[src/rtl/pmem_norm_if.sv]
`default_nettype none
// ============================================================================
// pmem_norm_if : pmem read bus plus normalized-row valid/ready stream
// Revision 1.0
// ============================================================================
interface pmem_norm_if #(
   parameter int BW_PSUM = 12,
   parameter int COL     = 8,
   parameter int ADDR_W  = 4
);
   logic                     pmem_rd;
   logic [ADDR_W-1:0]        pmem_add;
   logic [BW_PSUM*COL-1:0]   pmem_out;
   logic [BW_PSUM*COL-1:0]   norm_out;
   logic                     norm_valid;
   logic                     norm_ready;
   logic [BW_PSUM+2:0]       sum_out;

   modport master (
      output pmem_rd, pmem_add, norm_out, norm_valid, sum_out,
      input  pmem_out, norm_ready
   );

   modport slave (
      input  pmem_rd, pmem_add, norm_out, norm_valid, sum_out,
      output pmem_out, norm_ready
   );
endinterface
`default_nettype wire

[src/rtl/pmem_norm_reader.sv]
`default_nettype none
// ============================================================================
// pmem_norm_reader : reads psum rows from pmem, emits (|x| << FRAC) / sum(|x|)
// Revision 1.0
// ============================================================================
module pmem_norm_reader #(
   parameter int BW_PSUM = 12,
   parameter int COL     = 8,
   parameter int ADDR_W  = 4,
   parameter int FRAC    = 12
) (
   input  wire logic              clk,
   input  wire logic              reset,
   input  wire logic              start,
   input  wire logic [ADDR_W:0]   num_rows,
   input  wire logic              sign_mode,
   output      logic              busy,
   output      logic              done,
   pmem_norm_if.master            bus
);

   localparam int c_DIV_BITS = BW_PSUM + FRAC;
   localparam int c_SUM_W    = BW_PSUM + 3;
   localparam int c_CNT_W    = $clog2(c_DIV_BITS);
   localparam int c_ELEM_W   = (COL > 1) ? $clog2(COL) : 1;

   typedef enum logic [2:0] {
      S_IDLE, S_RD, S_CAP, S_SUM, S_DIV, S_OUT, S_FIN
   } state_t;

   state_t                    r_state, w_next;
   logic [ADDR_W:0]           r_num_rows, r_row;
   logic                      r_sign, r_done;
   logic [BW_PSUM*COL-1:0]    r_buf, r_norm;
   logic [c_SUM_W-1:0]        r_sum, r_rem, w_abs_sum, w_rem_nx;
   logic [c_SUM_W:0]          w_rem_sh;
   logic [c_DIV_BITS-1:0]     r_dvd;
   logic [BW_PSUM-2:0]        r_quot;
   logic [BW_PSUM-1:0]        w_quot_nx;
   logic [c_CNT_W-1:0]        r_bit;
   logic [c_ELEM_W-1:0]       r_elem, w_nxt_elem;
   logic                      w_q_bit, w_last_bit, w_last_elem, w_last_row;
   logic [BW_PSUM-1:0]        w_abs [COL];

   // Negating the most negative value wraps to itself, which read unsigned is 2^(BW_PSUM-1)
   for (genvar q = 0; q < COL; q++) begin : g_abs
      assign w_abs[q] = (r_sign && r_buf[BW_PSUM*(q+1)-1])
                        ? (~r_buf[BW_PSUM*q +: BW_PSUM] + 1'b1)
                        : r_buf[BW_PSUM*q +: BW_PSUM];
   end

   always_comb begin
      w_abs_sum = '0;
      for (int q = 0; q < COL; q++) begin
         w_abs_sum = w_abs_sum + c_SUM_W'(w_abs[q]);
      end
   end

   // Restoring step; a zero divisor suppresses every quotient bit
   assign w_rem_sh    = {r_rem, r_dvd[c_DIV_BITS-1]};
   assign w_q_bit     = (r_sum != '0) && (w_rem_sh >= {1'b0, r_sum});
   assign w_rem_nx    = w_q_bit ? c_SUM_W'(w_rem_sh - {1'b0, r_sum}) : w_rem_sh[c_SUM_W-1:0];
   assign w_quot_nx   = {r_quot, w_q_bit};
   assign w_last_bit  = (r_bit == c_CNT_W'(c_DIV_BITS - 1));
   assign w_last_elem = (r_elem == c_ELEM_W'(COL - 1));
   assign w_last_row  = (r_row == r_num_rows - 1'b1);
   assign w_nxt_elem  = r_elem + 1'b1;

   always_ff @(posedge clk) begin
      if (reset) r_state <= S_IDLE;
      else       r_state <= w_next;
   end

   always_comb begin
      w_next = r_state;
      unique case (r_state)
         S_IDLE: if (start) w_next = (num_rows != '0) ? S_RD : S_FIN;
         S_RD:   w_next = S_CAP;
         S_CAP:  w_next = S_SUM;
         S_SUM:  w_next = S_DIV;
         S_DIV:  if (w_last_bit && w_last_elem) w_next = S_OUT;
         S_OUT:  if (bus.norm_ready) w_next = w_last_row ? S_FIN : S_RD;
         S_FIN:  w_next = S_IDLE;
         default: w_next = S_IDLE;
      endcase
   end

   always_ff @(posedge clk) begin
      if (reset) begin
         r_num_rows <= '0;
         r_row      <= '0;
         r_sign     <= 1'b0;
         r_done     <= 1'b0;
         r_buf      <= '0;
         r_norm     <= '0;
         r_sum      <= '0;
         r_rem      <= '0;
         r_dvd      <= '0;
         r_quot     <= '0;
         r_bit      <= '0;
         r_elem     <= '0;
      end else begin
         r_done <= (r_state == S_FIN);
         case (r_state)
            S_IDLE: if (start) begin
               r_num_rows <= num_rows;
               r_sign     <= sign_mode;
               r_row      <= '0;
            end
            S_CAP: r_buf <= bus.pmem_out;
            S_SUM: begin
               r_sum  <= w_abs_sum;
               r_elem <= '0;
               r_bit  <= '0;
               r_rem  <= '0;
               r_quot <= '0;
               r_dvd  <= {w_abs[0], {FRAC{1'b0}}};
            end
            S_DIV: begin
               r_rem  <= w_rem_nx;
               r_quot <= w_quot_nx[BW_PSUM-2:0];
               r_dvd  <= r_dvd << 1;
               r_bit  <= r_bit + 1'b1;
               if (w_last_bit) begin
                  r_norm[r_elem*BW_PSUM +: BW_PSUM] <= w_quot_nx;
                  r_bit  <= '0;
                  r_rem  <= '0;
                  r_quot <= '0;
                  if (!w_last_elem) begin
                     r_elem <= w_nxt_elem;
                     r_dvd  <= {w_abs[w_nxt_elem], {FRAC{1'b0}}};
                  end
               end
            end
            S_OUT: if (bus.norm_ready && !w_last_row) r_row <= r_row + 1'b1;
            default: ;
         endcase
      end
   end

   assign bus.pmem_rd    = (r_state == S_RD);
   assign bus.pmem_add   = r_row[ADDR_W-1:0];
   assign bus.norm_out   = r_norm;
   assign bus.norm_valid = (r_state == S_OUT);
   assign bus.sum_out    = r_sum;
   assign busy           = (r_state != S_IDLE) && (r_state != S_FIN);
   assign done           = r_done;

endmodule
`default_nettype wire

[src/flat_wrapper.sv]
// flat-port wrapper written by rule: the top's interface ports become plain ports
module pmem_norm_reader_flat 
#(
   parameter int BW_PSUM = 12,
   parameter int COL     = 8,
   parameter int ADDR_W  = 4,
   parameter int FRAC    = 12
)
  (clk, reset, start, num_rows, sign_mode, busy, done, bus_pmem_rd, bus_pmem_add, bus_norm_out, bus_norm_valid, bus_sum_out, bus_pmem_out, bus_norm_ready);
  pmem_norm_if #(.BW_PSUM(BW_PSUM), .COL(COL), .ADDR_W(ADDR_W)) bus_i ();
  input  wire logic clk;
  input  wire logic reset;
  input  wire logic start;
  input  wire logic [ADDR_W:0] num_rows;
  input  wire logic sign_mode;
  output      logic busy;
  output      logic done;
  output wire logic [$bits(bus_i.pmem_rd)-1:0] bus_pmem_rd;
  output wire logic [$bits(bus_i.pmem_add)-1:0] bus_pmem_add;
  output wire logic [$bits(bus_i.norm_out)-1:0] bus_norm_out;
  output wire logic [$bits(bus_i.norm_valid)-1:0] bus_norm_valid;
  output wire logic [$bits(bus_i.sum_out)-1:0] bus_sum_out;
  input wire logic [$bits(bus_i.pmem_out)-1:0] bus_pmem_out;
  input wire logic [$bits(bus_i.norm_ready)-1:0] bus_norm_ready;
  assign bus_pmem_rd = bus_i.pmem_rd;
  assign bus_pmem_add = bus_i.pmem_add;
  assign bus_norm_out = bus_i.norm_out;
  assign bus_norm_valid = bus_i.norm_valid;
  assign bus_sum_out = bus_i.sum_out;
  assign bus_i.pmem_out = bus_pmem_out;
  assign bus_i.norm_ready = bus_norm_ready;
  pmem_norm_reader #(.BW_PSUM(BW_PSUM), .COL(COL), .ADDR_W(ADDR_W), .FRAC(FRAC)) u_core (.clk(clk), .reset(reset), .start(start), .num_rows(num_rows), .sign_mode(sign_mode), .busy(busy), .done(done), .bus(bus_i));
endmodule
[config.mk]
export PLATFORM = ihp-sg13g2
export DESIGN_NAME = pmem_norm_reader_flat
export DESIGN_NICKNAME = d
export VERILOG_FILES = /design/src/rtl/pmem_norm_if.sv /design/src/rtl/pmem_norm_reader.sv /design/src/flat_wrapper.sv
export SDC_FILE = /design/constraint.sdc
export NUM_CORES = 1
export LEC_CHECK = 0
export BUFFER_PORTS_ARGS = -buffer_cell sg13g2_buf_2
export CORE_MARGIN = 20
export CORE_UTILIZATION = 60
export DETAILED_ROUTE_END_ITERATION = 6
export HOLD_SLACK_MARGIN = 0.03
export PLACE_DENSITY = 0.78
export RECOVER_POWER = 100
export SLEW_MARGIN = 20
export SYNTH_ARGS = -nofsm -noshare
export SYNTH_HDL_FRONTEND = slang
export SYNTH_SLANG_ARGS = --single-unit
[constraint.sdc]
create_clock -name clk -period 4.53 [get_ports clk]
set_input_delay 0.453 -clock clk [delete_from_list [all_inputs] [get_ports clk]]
set_output_delay 0.453 -clock clk [all_outputs]
set_load 0.005 [all_outputs]
### After elaboration in Yosys (flattened, before gate mapping)

Cells that the tools add are included.

| cells by class | value |
|---|---|
| $add $sub $neg | 21 |
| multipliers | 1 |
| order comparisons | 2 |
| eq/ne operators | 16 |
| shifts and indexed selects | 2 |
| mux-type cells | 34 |
| bitwise logic cells | 9 |
| reductions and logical operators | 24 |

Operators by type and width:

| kind | number |
|---|---|
| $mux 12 | 10 |
| $add 12x1->12 const B | 8 |
| $bwmux 96 | 1 |
| $not 12->12 | 8 |
| $shift 12x34->96 const A | 1 |
| $shiftx 12x34->96 | 1 |
| $add 15x12->15 | 6 |
| $mux 24 | 2 |
| $pmux 24 s2 | 1 |
| $bmux 12 s3 | 1 |
| $neg 7->34 | 1 |
| $mux 15 | 2 |
| $pmux 15 s2 | 1 |
| $pmux 11 s2 | 1 |
| $mux 3 | 7 |
| $pmux 5 s2 | 2 |
| $pmux 3 s6 | 1 |
| $ge 16x15->1 | 1 |
| $mux 5 | 3 |
| $reduce_bool 15->1 | 1 |
| $sub 15x15->15 | 1 |
| $add 12x12->13 | 1 |
| $eq 3x3->1 const B | 4 |
| $logic_and 1x1->1 | 12 |
| other kinds (22) | 32 |

| storage, ports and cells | value |
|---|---|
| flip-flop bits (word level) | 280 |
| input bits | 106 |

### Logic depth before layout (Yosys ltp)

Gate-level depths: netlist (run 1).

| depth | value |
|---|---|
| word-level depth | 10 |
| depth in mapped cells | 31 |
| gate-level depth less buffers | 22 |

### Worst setup path before layout (run 1)

No wires, ideal clock.

| path | value |
|---|---|
| path type | reg2reg |
| start point | register u_core.r_buf[12] |
| end point | register u_core.r_sum[14], in the netlist u_core.bus.sum_out[14] |
| library setup time | 138 ps |
| arrival time | 3405 ps |
| setup slack | 987 ps |
| cell stages (with the launch flop) | 28 |
| cell sequence | dfrbpq_1 buf_16 nor2_1 or3_1 buf_2 and4_1 buf_1 a21oi_1 a22oi_1 buf_2 mux2_1 buf_1 nor2_1 xnor2_1 xor2_1 xnor2_1 xor2_1 xnor2_1 and2_1 a221oi_1 buf_2 a21o_1 and3_2 nand2_2 a221oi_1 nor3_2 or3_1 a221oi_1 |

| between the ends | value |
|---|---|
| longest elaborated chain between the ends | 10 |

Ends and longest elaborated chain:

| element | line | text |
|---|---|---|
| start: declaration | pmem_norm_reader.sv:34 | `logic [BW_PSUM*COL-1:0] r_buf, r_norm;` |
| start signal: assignment | pmem_norm_reader.sv:110 | `S_CAP: r_buf <= bus.pmem_out;` |
| $not 12->12 | pmem_norm_reader.sv:48 | `? (~r_buf[BW_PSUM*q +: BW_PSUM] + 1'b1)` |
| $add 12x1->12 | pmem_norm_reader.sv:48 |  |
| $mux 12 (*) | pmem_norm_reader.sv:48 |  |
| $add 12x12->13 (*) | pmem_norm_reader.sv:55 | `w_abs_sum = w_abs_sum + c_SUM_W'(w_abs[q]);` |
| $add 15x12->15 (*) (6 in a row) | pmem_norm_reader.sv:55 |  |
| end signal: assignment | pmem_norm_reader.sv:112 | `r_sum <= w_abs_sum;` |
| end: declaration | pmem_norm_reader.sv:35 | `logic [c_SUM_W-1:0] r_sum, r_rem, w_abs_sum, w_rem_nx;` |

Mark *: on every way between the ends. The rest lies on a longest branch, timed or not.
A chain may end at the register's enable or synchronous reset.

### Worst setup path after layout (run 1)

| path | value |
|---|---|
| start point | register u_core.r_sign |
| end point | register u_core.r_sum[14], in the netlist u_core.bus.sum_out[14] |

| between the ends | value |
|---|---|
| longest elaborated chain between the ends | 9 |
| elaborated cells between the ends (all ways) | 23 |
| classes of those cells | add/sub (7); mux (8); reduce/logical (8) |

Ends and longest elaborated chain:

| element | line | text |
|---|---|---|
| start: declaration | pmem_norm_reader.sv:33 | `logic r_sign, r_done;` |
| start signal: assignment | pmem_norm_reader.sv:107 | `r_sign <= sign_mode;` |
| $logic_and 1x1->1 | pmem_norm_reader.sv:47 | `assign w_abs[q] = (r_sign && r_buf[BW_PSUM*(q+1)-1])` |
| $mux 12 | pmem_norm_reader.sv:48 |  |
| $add 12x12->13 | pmem_norm_reader.sv:55 |  |
| $add 15x12->15 (5 in a row) | pmem_norm_reader.sv:55 |  |
| $add 15x12->15 (*) | pmem_norm_reader.sv:55 |  |

Marks and branches as above.

==> flow_metrics.py, run 1 <==
metrics = {
    "status": {
        "status": "finished with violations",
        "violations": "max-fanout violations",
    },
    "cells_and_area": {
        "drive_gt1_frac": 0.0541,
        "area_growth_pct": 12.4,
        "fin_nets": 3300,
        "final_cell_mix": "nand2_1 (524), a21oi_1 (327), buf_1 (309)",
        "stdcell_count": 3200,
        "final_common_cell": "nand2_1",
    },
    "power_and_ir_drop": {
        "power_leakage_nw": 1340,
        "vdd.ir_drop.worst_v": 0.00909,
        "power_density_mw_per_mm2": 204,
    },
    "timing": {
        "grt_setup_unrepaired": "false",
        "drv_fanout": 1,
        "setup_tns_ps": 0,
        "holdWs_ps": 284,
        "slew_headroom": 0.711,
        "hold_viol": 0,
        "fmax_mhz": 233,
        "slew_viol_final": 0,
        "clock_skew_ps": 14.0,
        "min_period_over_period": 0.948,
        "tightest_slew_ps": 724,
        "setup_viol": 0,
        "fin_crit_ps": 4290,
    },
    "clocking": {
        "clk_pin_slew_worst_paths_ps": 30,
        "htreeDepth": 3,
        "hold_buffers": 0,
        "cts_buffer_depth": 3,
        "cts_tree": "done",
        "cts_root_buf": "buf_8",
        "clkSinkCount": 268,
        "cts-buffers-inserted": 43,
        "clock_latency_ps": 320,
    },
    "global_routing": {
        "antenna_found_initial": 0,
        "grt_pass1_vias": 18900,
        "grt_pass1_wl_um": 127000,
        "grt.total_usage": 0.129,
        "overflow": 0,
        "grt_max_degree": 9,
    },
    "worst_setup_path": {
        "cpPeakStageDelay_ps": 390,
        "path_max_fanout": 7,
        "crit_buf_inv": 1,
        "r2r_setup_slack_ps": 240,
        "startpoint_type": "register",
        "crit_family": "simple AND/OR/NAND/NOR gates",
        "critPathKind": "register to register",
        "cpMostUsedCell": "a221oi_1",
        "critical_path_required_ps": 4710,
        "worstSetupEndpointType": "register",
        "crit_slowest_cell": "nor4_1",
        "path_cells": "buf_1, nand2_1, a21oi_1, xnor2_1, xnor2_1, and4_1, nor4_1, nand3_1, a221oi_1, or3_1, xor2_1, a21oi_1, nor3_1, nor2_1, or3_1, a221oi_1, a21o_1, and3_2, nand2_2, a221oi_1, nor3_1, or3_1, a221oi_1",
        "worst_ep_arrival_time_ps": 4470,
    },
    "place": {
        "numPortBuffers": 224,
        "dp_hpwl_um": 68500,
        "dp.cells": 3132,
        "gp_congestion": 0.564,
    },
    "synth": {
        "post_synth_num_cell_types": 40,
        "synth_top_area_share": 0.358,
        "synth_area_mm2": 0.0367,
        "seq_area_frac_synth": 0.358,
        "syn-mean-instance-area_um2": 13.1,
        "ys.flop_type": "dfrbpq_1",
        "syn-instance-count": 2807,
        "synth_area_leaders": "dfrbpq_1 (36%), nand2_1 (10%), a21oi_1 (8.1%)",
        "yosysWarnings": 1,
        "synth_seq_cells": 268,
        "synth_largest_area_cell": "dfrbpq_1",
    },
    "drt": {
        "antenna_left": 0,
        "wl_metal4_um": 6030,
        "metal2_length_um": 42000,
        "drt-pass1-iter-count": 5,
        "wire_per_inst_um": 26.1,
        "viasPerCell": 6.28,
        "wl_metal3_um": 35400,
        "drc": 0,
        "num_vias": 20100,
        "finalWirelength_um": 83600,
        "drtIter0Drc": 1624,
    },
    "floorplan": {
        "start_util": 0.614,
        "tap_cells": 0,
        "coreArea_mm2": 0.0598,
        "chipWidth_um": 287,
        "std_cell_rows": 64,
        "die_h_um": 287,
        "dieArea_mm2": 0.0826,
        "io-pin-count": 225,
    },
    "hold_path": {
        "hold_path.class": "register to register",
    },
    "job": {
        "maxCapViolCount": 0,
    },
}
[kinds of logic (layout without fill, tap and decap cells)]
group / Yosys count / count (layout) / share of synthesized area
AO/OA/AOI/OAI: 649 / 649 / 0.173
AND/OR/NAND/NOR: 1192 / 1192 / 0.268
multiplexers: 29 / 29 / 0.0160
flip-flops: 268 / 268 / 0.358
XOR/XNOR: 260 / 260 / 0.103
other: 1 / 269 / 0.000198
buffers and inverters: 408 / 533 / 0.0823
[routing by layer]
metal / up-vias / share of wire / GRT usage
Metal1: 10000 / - / -
Metal2: 9128 / 0.50 / 0.328
Metal3: 916 / 0.42 / 0.197
Metal4: 34 / 0.072 / 0.00534
Metal5: - / 0.0024 / 0
[worst paths after layout]
path / cells past startpoint / startpoint / end
worst max-delay path: 23 / u_core.r_sign$_SDFFE_PP0P_ / u_core.bus.sum_out[14]$_SDFFE_PP0P_
worst min-delay path: 2 / u_core.r_rem[4]$_SDFFE_PP0P_ / u_core.r_rem[4]$_SDFFE_PP0P_
worst max register to register: 23 / u_core.r_sign$_SDFFE_PP0P_ / u_core.bus.sum_out[14]$_SDFFE_PP0P_
worst min register to register: 2 / u_core.r_rem[4]$_SDFFE_PP0P_ / u_core.r_rem[4]$_SDFFE_PP0P_
[power by group]
part	switching [mW]	internal (mW)
sequential	0.143	3.48
clock	0.748	1.42
combinational	1.63	1.00
total	2.53	5.91
[timing repair]
item / CTS / global route
setup buffers: 0 / 17
resized for setup: 0 / 1
setup endpoints to repair: 0 / 4
[worst min-delay path, cell delays in order, from the launching register on]
cell      delay, ps
dfrbpq_1        180
nand2_1          40
o21ai_1          40
[sequential cells by signal, indices dropped and copies added, names as in the netlist]
name                 flops
u_core.bus.sum_out      15
u_core.r_quot           11
u_core.done              1
u_core.r_num_rows        5
u_core.r_dvd            12
u_core.r_buf            96
u_core.r_sign            1
u_core.r_elem            3
u_core.r_state           3
u_core.r_bit             5
u_core.bus.norm_out     96
u_core.r_rem            15
u_core.r_row             5
[final cells by class]
| cell class | instances | area, µm² |
|---|---|---|
| fillers | 3100 | 18500 |
| repair buffers | 419 | 3260 |
| clock buffers | 49 | 2030 |
| flip-flops and latches | 268 | 13100 |
| multi-input cells | 2130 | 20600 |
| clock inverters | 1 | 10.9 |
| tie cells | 268 | 1950 |
| diodes | 1 | 5.44 |
| inverters | 64 | 348 |
[per-stage QoR]
stage               utilization  instance area (µm²)  worst slack (ps)  total power [mW]
global route              0.690                41300              1.84              8.79
CTS                       0.691                41300               167              8.37
detailed placement        0.657                39300               198              6.20
finish                    0.690                41300               235              8.44
floorplan                     -                38700               987              5.68
global placement          0.657                39300               390              6.11
[synthesized netlist by cell type (2+ instances only)]
cell and instances:
a21o_1 37, a21oi_1 327, a21oi_2 2, a221oi_1 40, a22oi_1 58, and2_1 41
and2_2 2, and3_1 13, and3_2 2, and4_1 14, buf_1 311, buf_2 22
buf_4 7, buf_8 3, dfrbpq_1 268, inv_1 64, mux2_1 26, mux4_1 3
nand2_1 525, nand2_2 2, nand2b_1 37, nand3_1 58, nand3b_1 10, nand4_1 22
nor2_1 268, nor2b_1 39, nor3_1 59, nor4_1 38, nor4_2 2, o21ai_1 184
or2_1 26, or3_1 18, or4_1 14, xnor2_1 170, xor2_1 90
No activity file was read; power rests on OpenSTA's default activity.
==> run 2: changes to the inputs <==
- PLACE_DENSITY: 0.78 -> default
- PLACE_DENSITY_LB_ADDON: default -> 0.15
==> flow_metrics.py, run 2 (synthesis results as in run 1) <==
metrics = {
    "clocking": {
        "cts-buffers-inserted": 43,
        "clk_pin_slew_worst_paths_ps": 30,
        "cts_tree": "done",
        "cts_root_buf": "buf_8",
        "clkSinkCount": 268,
        "clock_latency_ps": 320,
        "cts_buffer_depth": 3,
        "htreeDepth": 3,
        "hold_buffers": 0,
    },
    "floorplan": {
        "die_h_um": 287,
        "dieArea_mm2": 0.0826,
        "coreArea_mm2": 0.0598,
        "io-pin-count": 225,
        "std_cell_rows": 64,
        "tap_cells": 0,
        "chipWidth_um": 287,
        "start_util": 0.614,
    },
    "worst_setup_path": {
        "worst_ep_arrival_time_ps": 4460,
        "critical_path_required_ps": 4730,
        "critPathKind": "register to register",
        "path_max_fanout": 8,
        "worstSetupEndpointType": "register",
        "startpoint_type": "register",
    },
    "drt": {
        "viasPerCell": 6.29,
        "wire_per_inst_um": 26.5,
        "wl_metal3_um": 35400,
        "num_vias": 20100,
        "wl_metal4_um": 6630,
        "antenna_left": 0,
        "routed.top_layer": "Metal5",
        "finalWirelength_um": 84600,
        "drc": 0,
        "drtIter0Drc": 1421,
        "drt-pass1-iter-count": 5,
        "metal2_length_um": 42300,
    },
    "cells_and_area": {
        "final_common_cell": "nand2_1",
        "drive_gt1_frac": 0.0548,
        "fin_nets": 3296,
        "antenna_cells": 0,
        "area_growth_pct": 12.4,
        "stdcell_count": 3195,
        "final_cell_mix": "nand2_1 (523), a21oi_1 (325), buf_1 (308)",
        "final_area_mm2": 0.0413,
    },
    "job": {
        "maxCapViolCount": 0,
    },
    "timing": {
        "setup_viol": 0,
        "slew_viol_final": 0,
        "fmax_mhz": 234,
        "hold_viol": 0,
        "fin_crit_ps": 4270,
        "clock_skew_ps": 14.6,
        "tightest_slew_ps": 575,
        "grt_setup_unrepaired": "false",
        "min_period_over_period": 0.942,
        "drv_fanout": 0,
        "slew_headroom": 0.771,
        "setup_tns_ps": 0,
    },
    "power_and_ir_drop": {
        "power_density_mw_per_mm2": 204,
        "vdd.ir_drop.worst_v": 0.00661,
        "power_leakage_nw": 1350,
    },
    "place": {
        "numPortBuffers": 224,
        "dp.cells": 3132,
        "gp_congestion": 0.550,
        "placed_area_mm2": 0.0393,
        "dp_hpwl_um": 68700,
    },
    "global_routing": {
        "grt_pass1_vias": 19300,
        "grt_pass1_wl_um": 129000,
        "overflow": 0,
        "grt_max_degree": 9,
        "antenna_found_initial": 0,
        "grt.total_usage": 0.131,
    },
    "hold_path": {
        "hold_path.class": "register to register",
    },
    "status": {
        "status": "finished, final reports clean",
    },
}
-- run 2: report_power, final --
| group | switching (mW) | internal (mW) | total, mW |
|---|---|---|---|
| logic | 1.64 | 0.990 | 2.63 |
| clock network | 0.736 | 1.42 | 2.16 |
| registers | 0.144 | 3.48 | 3.63 |
-- run 2: repair_timing --
item / 4_1_cts / 5_1_grt
setup buffers: 0 / 13
endpoints found under the setup margin: 0 / 4
resized for setup: 0 / 5
endpoints found under the hold margin: 0 / 0
-- run 2: per-stage QoR --
step | total power [mW] | utilization | setup WS (ps) | hold slack, ps
5_1_grt | 8.80 | 0.690 | 0.787 | 273
6_report | 8.41 | 0.690 | 263 | 281
2_1_floorplan | 5.68 | - | 987 | 262
3_5_place_dp | 6.22 | 0.657 | 141 | 278
4_1_cts | 8.38 | 0.691 | 119 | 276
3_3_place_gp | 6.12 | 0.657 | 327 | 273
-- run 2: area by class of cell --
cell class | count | area [µm²]
Tie cell | 268 | 1950
Clock buffer | 49 | 2030
Sequential cell | 268 | 13100
Clock inverter | 1 | 10.9
Fill cell | 3067 | 18500
Multi-Input combinational cell | 2130 | 20600
Inverter | 64 | 348
Timing Repair Buffer | 415 | 3220
-- run 2: final timing paths --
check | slack (ps) | endpoint | start | cells past startpoint
setup reg to reg | 260 | u_core.bus.sum_out[12]$_SDFFE_PP0P_ | u_core.r_buf[1]$_SDFFE_PP0P_ | 26
setup / recovery | 260 | u_core.bus.sum_out[12]$_SDFFE_PP0P_ | u_core.r_buf[1]$_SDFFE_PP0P_ | 26
hold / removal | 280 | u_core.r_rem[12]$_SDFFE_PP0P_ | u_core.r_rem[12]$_SDFFE_PP0P_ | 2
hold reg to reg | 280 | u_core.r_rem[12]$_SDFFE_PP0P_ | u_core.r_rem[12]$_SDFFE_PP0P_ | 2
-- run 2: routing by layer --
metal   vias up  track usage
Metal4       31       0.0155
Metal2     9172        0.327
Metal1    10000            -
Metal3      868        0.196
Metal5        -     0.000252
-- run 2: worst max-delay path, stage by stage, from the launching register on --
cell and delay (ps):
dfrbpq_1 270, buf_1 150, nor2_1 90, or3_1 210
and3_1 110, o21ai_1 260, a22oi_1 170, buf_8 120
a21o_1 120, a221oi_1 190, buf_1 190, buf_1 180
or4_1 130, and4_1 170, o21ai_1 110, xnor2_1 120
xor2_1 230, o21ai_1 130, o21ai_1 240, nand2_1 90
a21o_1 140, and3_2 100, a221oi_1 200, a21o_1 170
o21ai_1 70, a21o_1 130, and3_1 70
==> run 3: changes to the inputs <==
- CELL_PAD_IN_SITES_DETAIL_PLACEMENT: default -> 0
- CELL_PAD_IN_SITES_GLOBAL_PLACEMENT: default -> 1
- CORE_UTILIZATION: 60 -> 47
- TNS_END_PERCENT: default -> 10
==> flow_metrics.py, run 3 (synthesis results as in run 1) <==
metrics = {
    "status": {
        "status": "finished, final reports clean",
    },
    "floorplan": {
        "die_h_um": 319,
        "coreArea_mm2": 0.0770,
        "start_util": 0.477,
        "io-pin-count": 225,
        "dieArea_mm2": 0.102,
        "tap_cells": 0,
        "chipWidth_um": 319,
        "std_cell_rows": 73,
    },
    "power_and_ir_drop": {
        "p_seq_frac": 0.422,
        "netSwitchingFraction": 0.295,
        "clkPwrFrac": 0.273,
        "pwr-share-comb": 0.305,
        "vdd.ir_drop.worst_v": 0.00512,
        "power_density_mw_per_mm2": 207,
        "power_leakage_nw": 2380,
        "p_int_mw": 6.06,
        "p_total_mw": 8.60,
        "switchingPower_mw": 2.54,
    },
    "worst_setup_path": {
        "critical_path_required_ps": 4700,
        "worst_ep_arrival_time_ps": 4390,
        "r2r_setup_slack_ps": 310,
        "crit_slowest_cell": "dfrbpq_1",
        "worstSetupEndpointType": "register",
        "startpoint_type": "register",
        "cpPeakStageDelay_ps": 240,
        "worstReg2RegEnd": "u_core.bus.sum_out[12]$_SDFFE_PP0P_",
        "cpMostUsedCell": "o21ai_1",
        "path_max_fanout": 8,
        "critPathKind": "register to register",
        "reg2reg_from": "u_core.r_buf[13]$_SDFFE_PP0P_",
        "reg2regPathDepth": 25,
    },
    "timing": {
        "slew_viol_final": 0,
        "slew_headroom": 0.767,
        "min_period_over_period": 0.932,
        "setup_viol": 0,
        "hold_viol": 0,
        "setup_tns_ps": 0,
        "drv_fanout": 0,
        "clock_skew_ps": 11.4,
        "fin_crit_ps": 4220,
        "tightest_slew_ps": 584,
        "final.setup.worst_slack_ps": 307,
        "fmax_mhz": 237,
        "holdWs_ps": 281,
    },
    "global_routing": {
        "grt_busiest_layer": "Metal2",
        "grt.total_usage": 0.110,
        "antenna_found_initial": 0,
        "grt_pass1_wl_um": 133000,
        "grt_max_degree": 9,
        "use_metal3": 0.172,
        "grt_pass1_vias": 19200,
        "grtUsagemetal4": 0.00351,
        "use_metal2": 0.277,
        "overflow": 0,
    },
    "place": {
        "dp.cells": 3137,
        "numPortBuffers": 224,
        "dp_hpwl_um": 72200,
        "gp_congestion": 0.518,
        "place_ws_ps": 221,
        "placed_area_mm2": 0.0393,
    },
    "drt": {
        "drtIter0Drc": 1144,
        "drc": 0,
        "wire_per_inst_um": 27.3,
        "num_vias": 19500,
        "antenna_left": 0,
        "drt-pass1-iter-count": 5,
        "viasPerCell": 6.11,
        "finalWirelength_um": 87400,
    },
    "clocking": {
        "clk_pin_slew_worst_paths_ps": 30,
        "cts_buffer_depth": 3,
        "cts_root_buf": "buf_16",
        "clock_latency_ps": 280,
        "cts_tree": "done",
        "clkSinkCount": 268,
        "htreeDepth": 3,
        "cts-buffers-inserted": 43,
        "hold_buffers": 0,
    },
    "hold_path": {
        "hold_path.class": "register to register",
        "min_path_cells": 2,
        "hp-start": "u_core.r_rem[12]$_SDFFE_PP0P_",
        "min_to": "u_core.r_rem[12]$_SDFFE_PP0P_",
    },
    "cells_and_area": {
        "fillers": 4577,
        "area_growth_pct": 12.9,
        "register_area_mm2": 0.0131,
        "fin_nets": 3298,
        "final_common_cell": "nand2_1",
        "final_cell_mix": "nand2_1 (524), a21oi_1 (327), buf_1 (309)",
        "stdcell_count": 3197,
        "drive_gt1_frac": 0.0538,
        "multi_input_area_mm2": 0.0206,
        "utilization": 0.539,
        "final_area_mm2": 0.0415,
        "antenna_cells": 0,
    },
    "job": {
        "maxCapViolCount": 0,
    },
}
run 3: changes by cell type in the layout (fill, tap and decap cells not counted), moves of 2 or more:
cell,change
buf_16,+9
buf_8,-9
a21oi_1,+2
a21oi_2,-2
run 3: power groups by stage:
stage,Clock [mW],Combinational [mW],Sequential [mW]
3_5_place_dp,0,2.57,3.66
5_1_grt,2.46,2.91,3.65
2_1_floorplan,0,2.12,3.56
3_3_place_gp,0,2.53,3.65
6_report,2.35,2.62,3.63
4_1_cts,2.37,2.58,3.63
run 3: worst max path at each step:
stage	start	to	slack [ps]	cells after the start
5_1_grt	u_core.r_buf[13]$_SDFFE_PP0P_	u_core.bus.sum_out[12]$_SDFFE_PP0P_	-5	25
6_report	u_core.r_buf[13]$_SDFFE_PP0P_	u_core.bus.sum_out[12]$_SDFFE_PP0P_	310	25
3_3_place_gp	u_core.r_sign$_SDFFE_PP0P_	u_core.bus.sum_out[14]$_SDFFE_PP0P_	330	23
4_1_cts	u_core.r_sign$_SDFFE_PP0P_	u_core.bus.sum_out[14]$_SDFFE_PP0P_	220	23
2_1_floorplan	u_core.r_buf[12]$_SDFFE_PP0P_	u_core.bus.sum_out[14]$_SDFFE_PP0P_	990	27
3_5_place_dp	u_core.r_sign$_SDFFE_PP0P_	u_core.bus.sum_out[14]$_SDFFE_PP0P_	220	23
run 3: worst max-delay path, delay by kind of cell, from the launching register on:
family | cells | cell delay, ps
buffers and inverters | 3 | 470
flip-flops | 1 | 240
XOR/XNOR | 2 | 460
AND/OR/NAND/NOR | 7 | 860
AO/OA/AOI/OAI | 13 | 2080
run 3: layout make-up:
type | instances | area share
timing repair buffer | 417 | 0.0782
inverter | 64 | 0.00840
clock buffer | 49 | 0.0536
tie | 268 | 0.0469
sequential | 268 | 0.317
multi-input combinational | 2130 | 0.496
clock inverter | 1 | 0.000263
run 3: what timing repair did:
item,CTS,global route
resized for setup,0,2
setup endpoints to repair,0,4
setup buffers,0,10
run 3: routing by layer:
layer,share of wire,wire length [µm],up-vias
Metal4,0.049,4300,17
Metal1,-,-,10000
Metal2,0.52,45400,8852
Metal5,0.0021,183,-
Metal3,0.43,37500,618
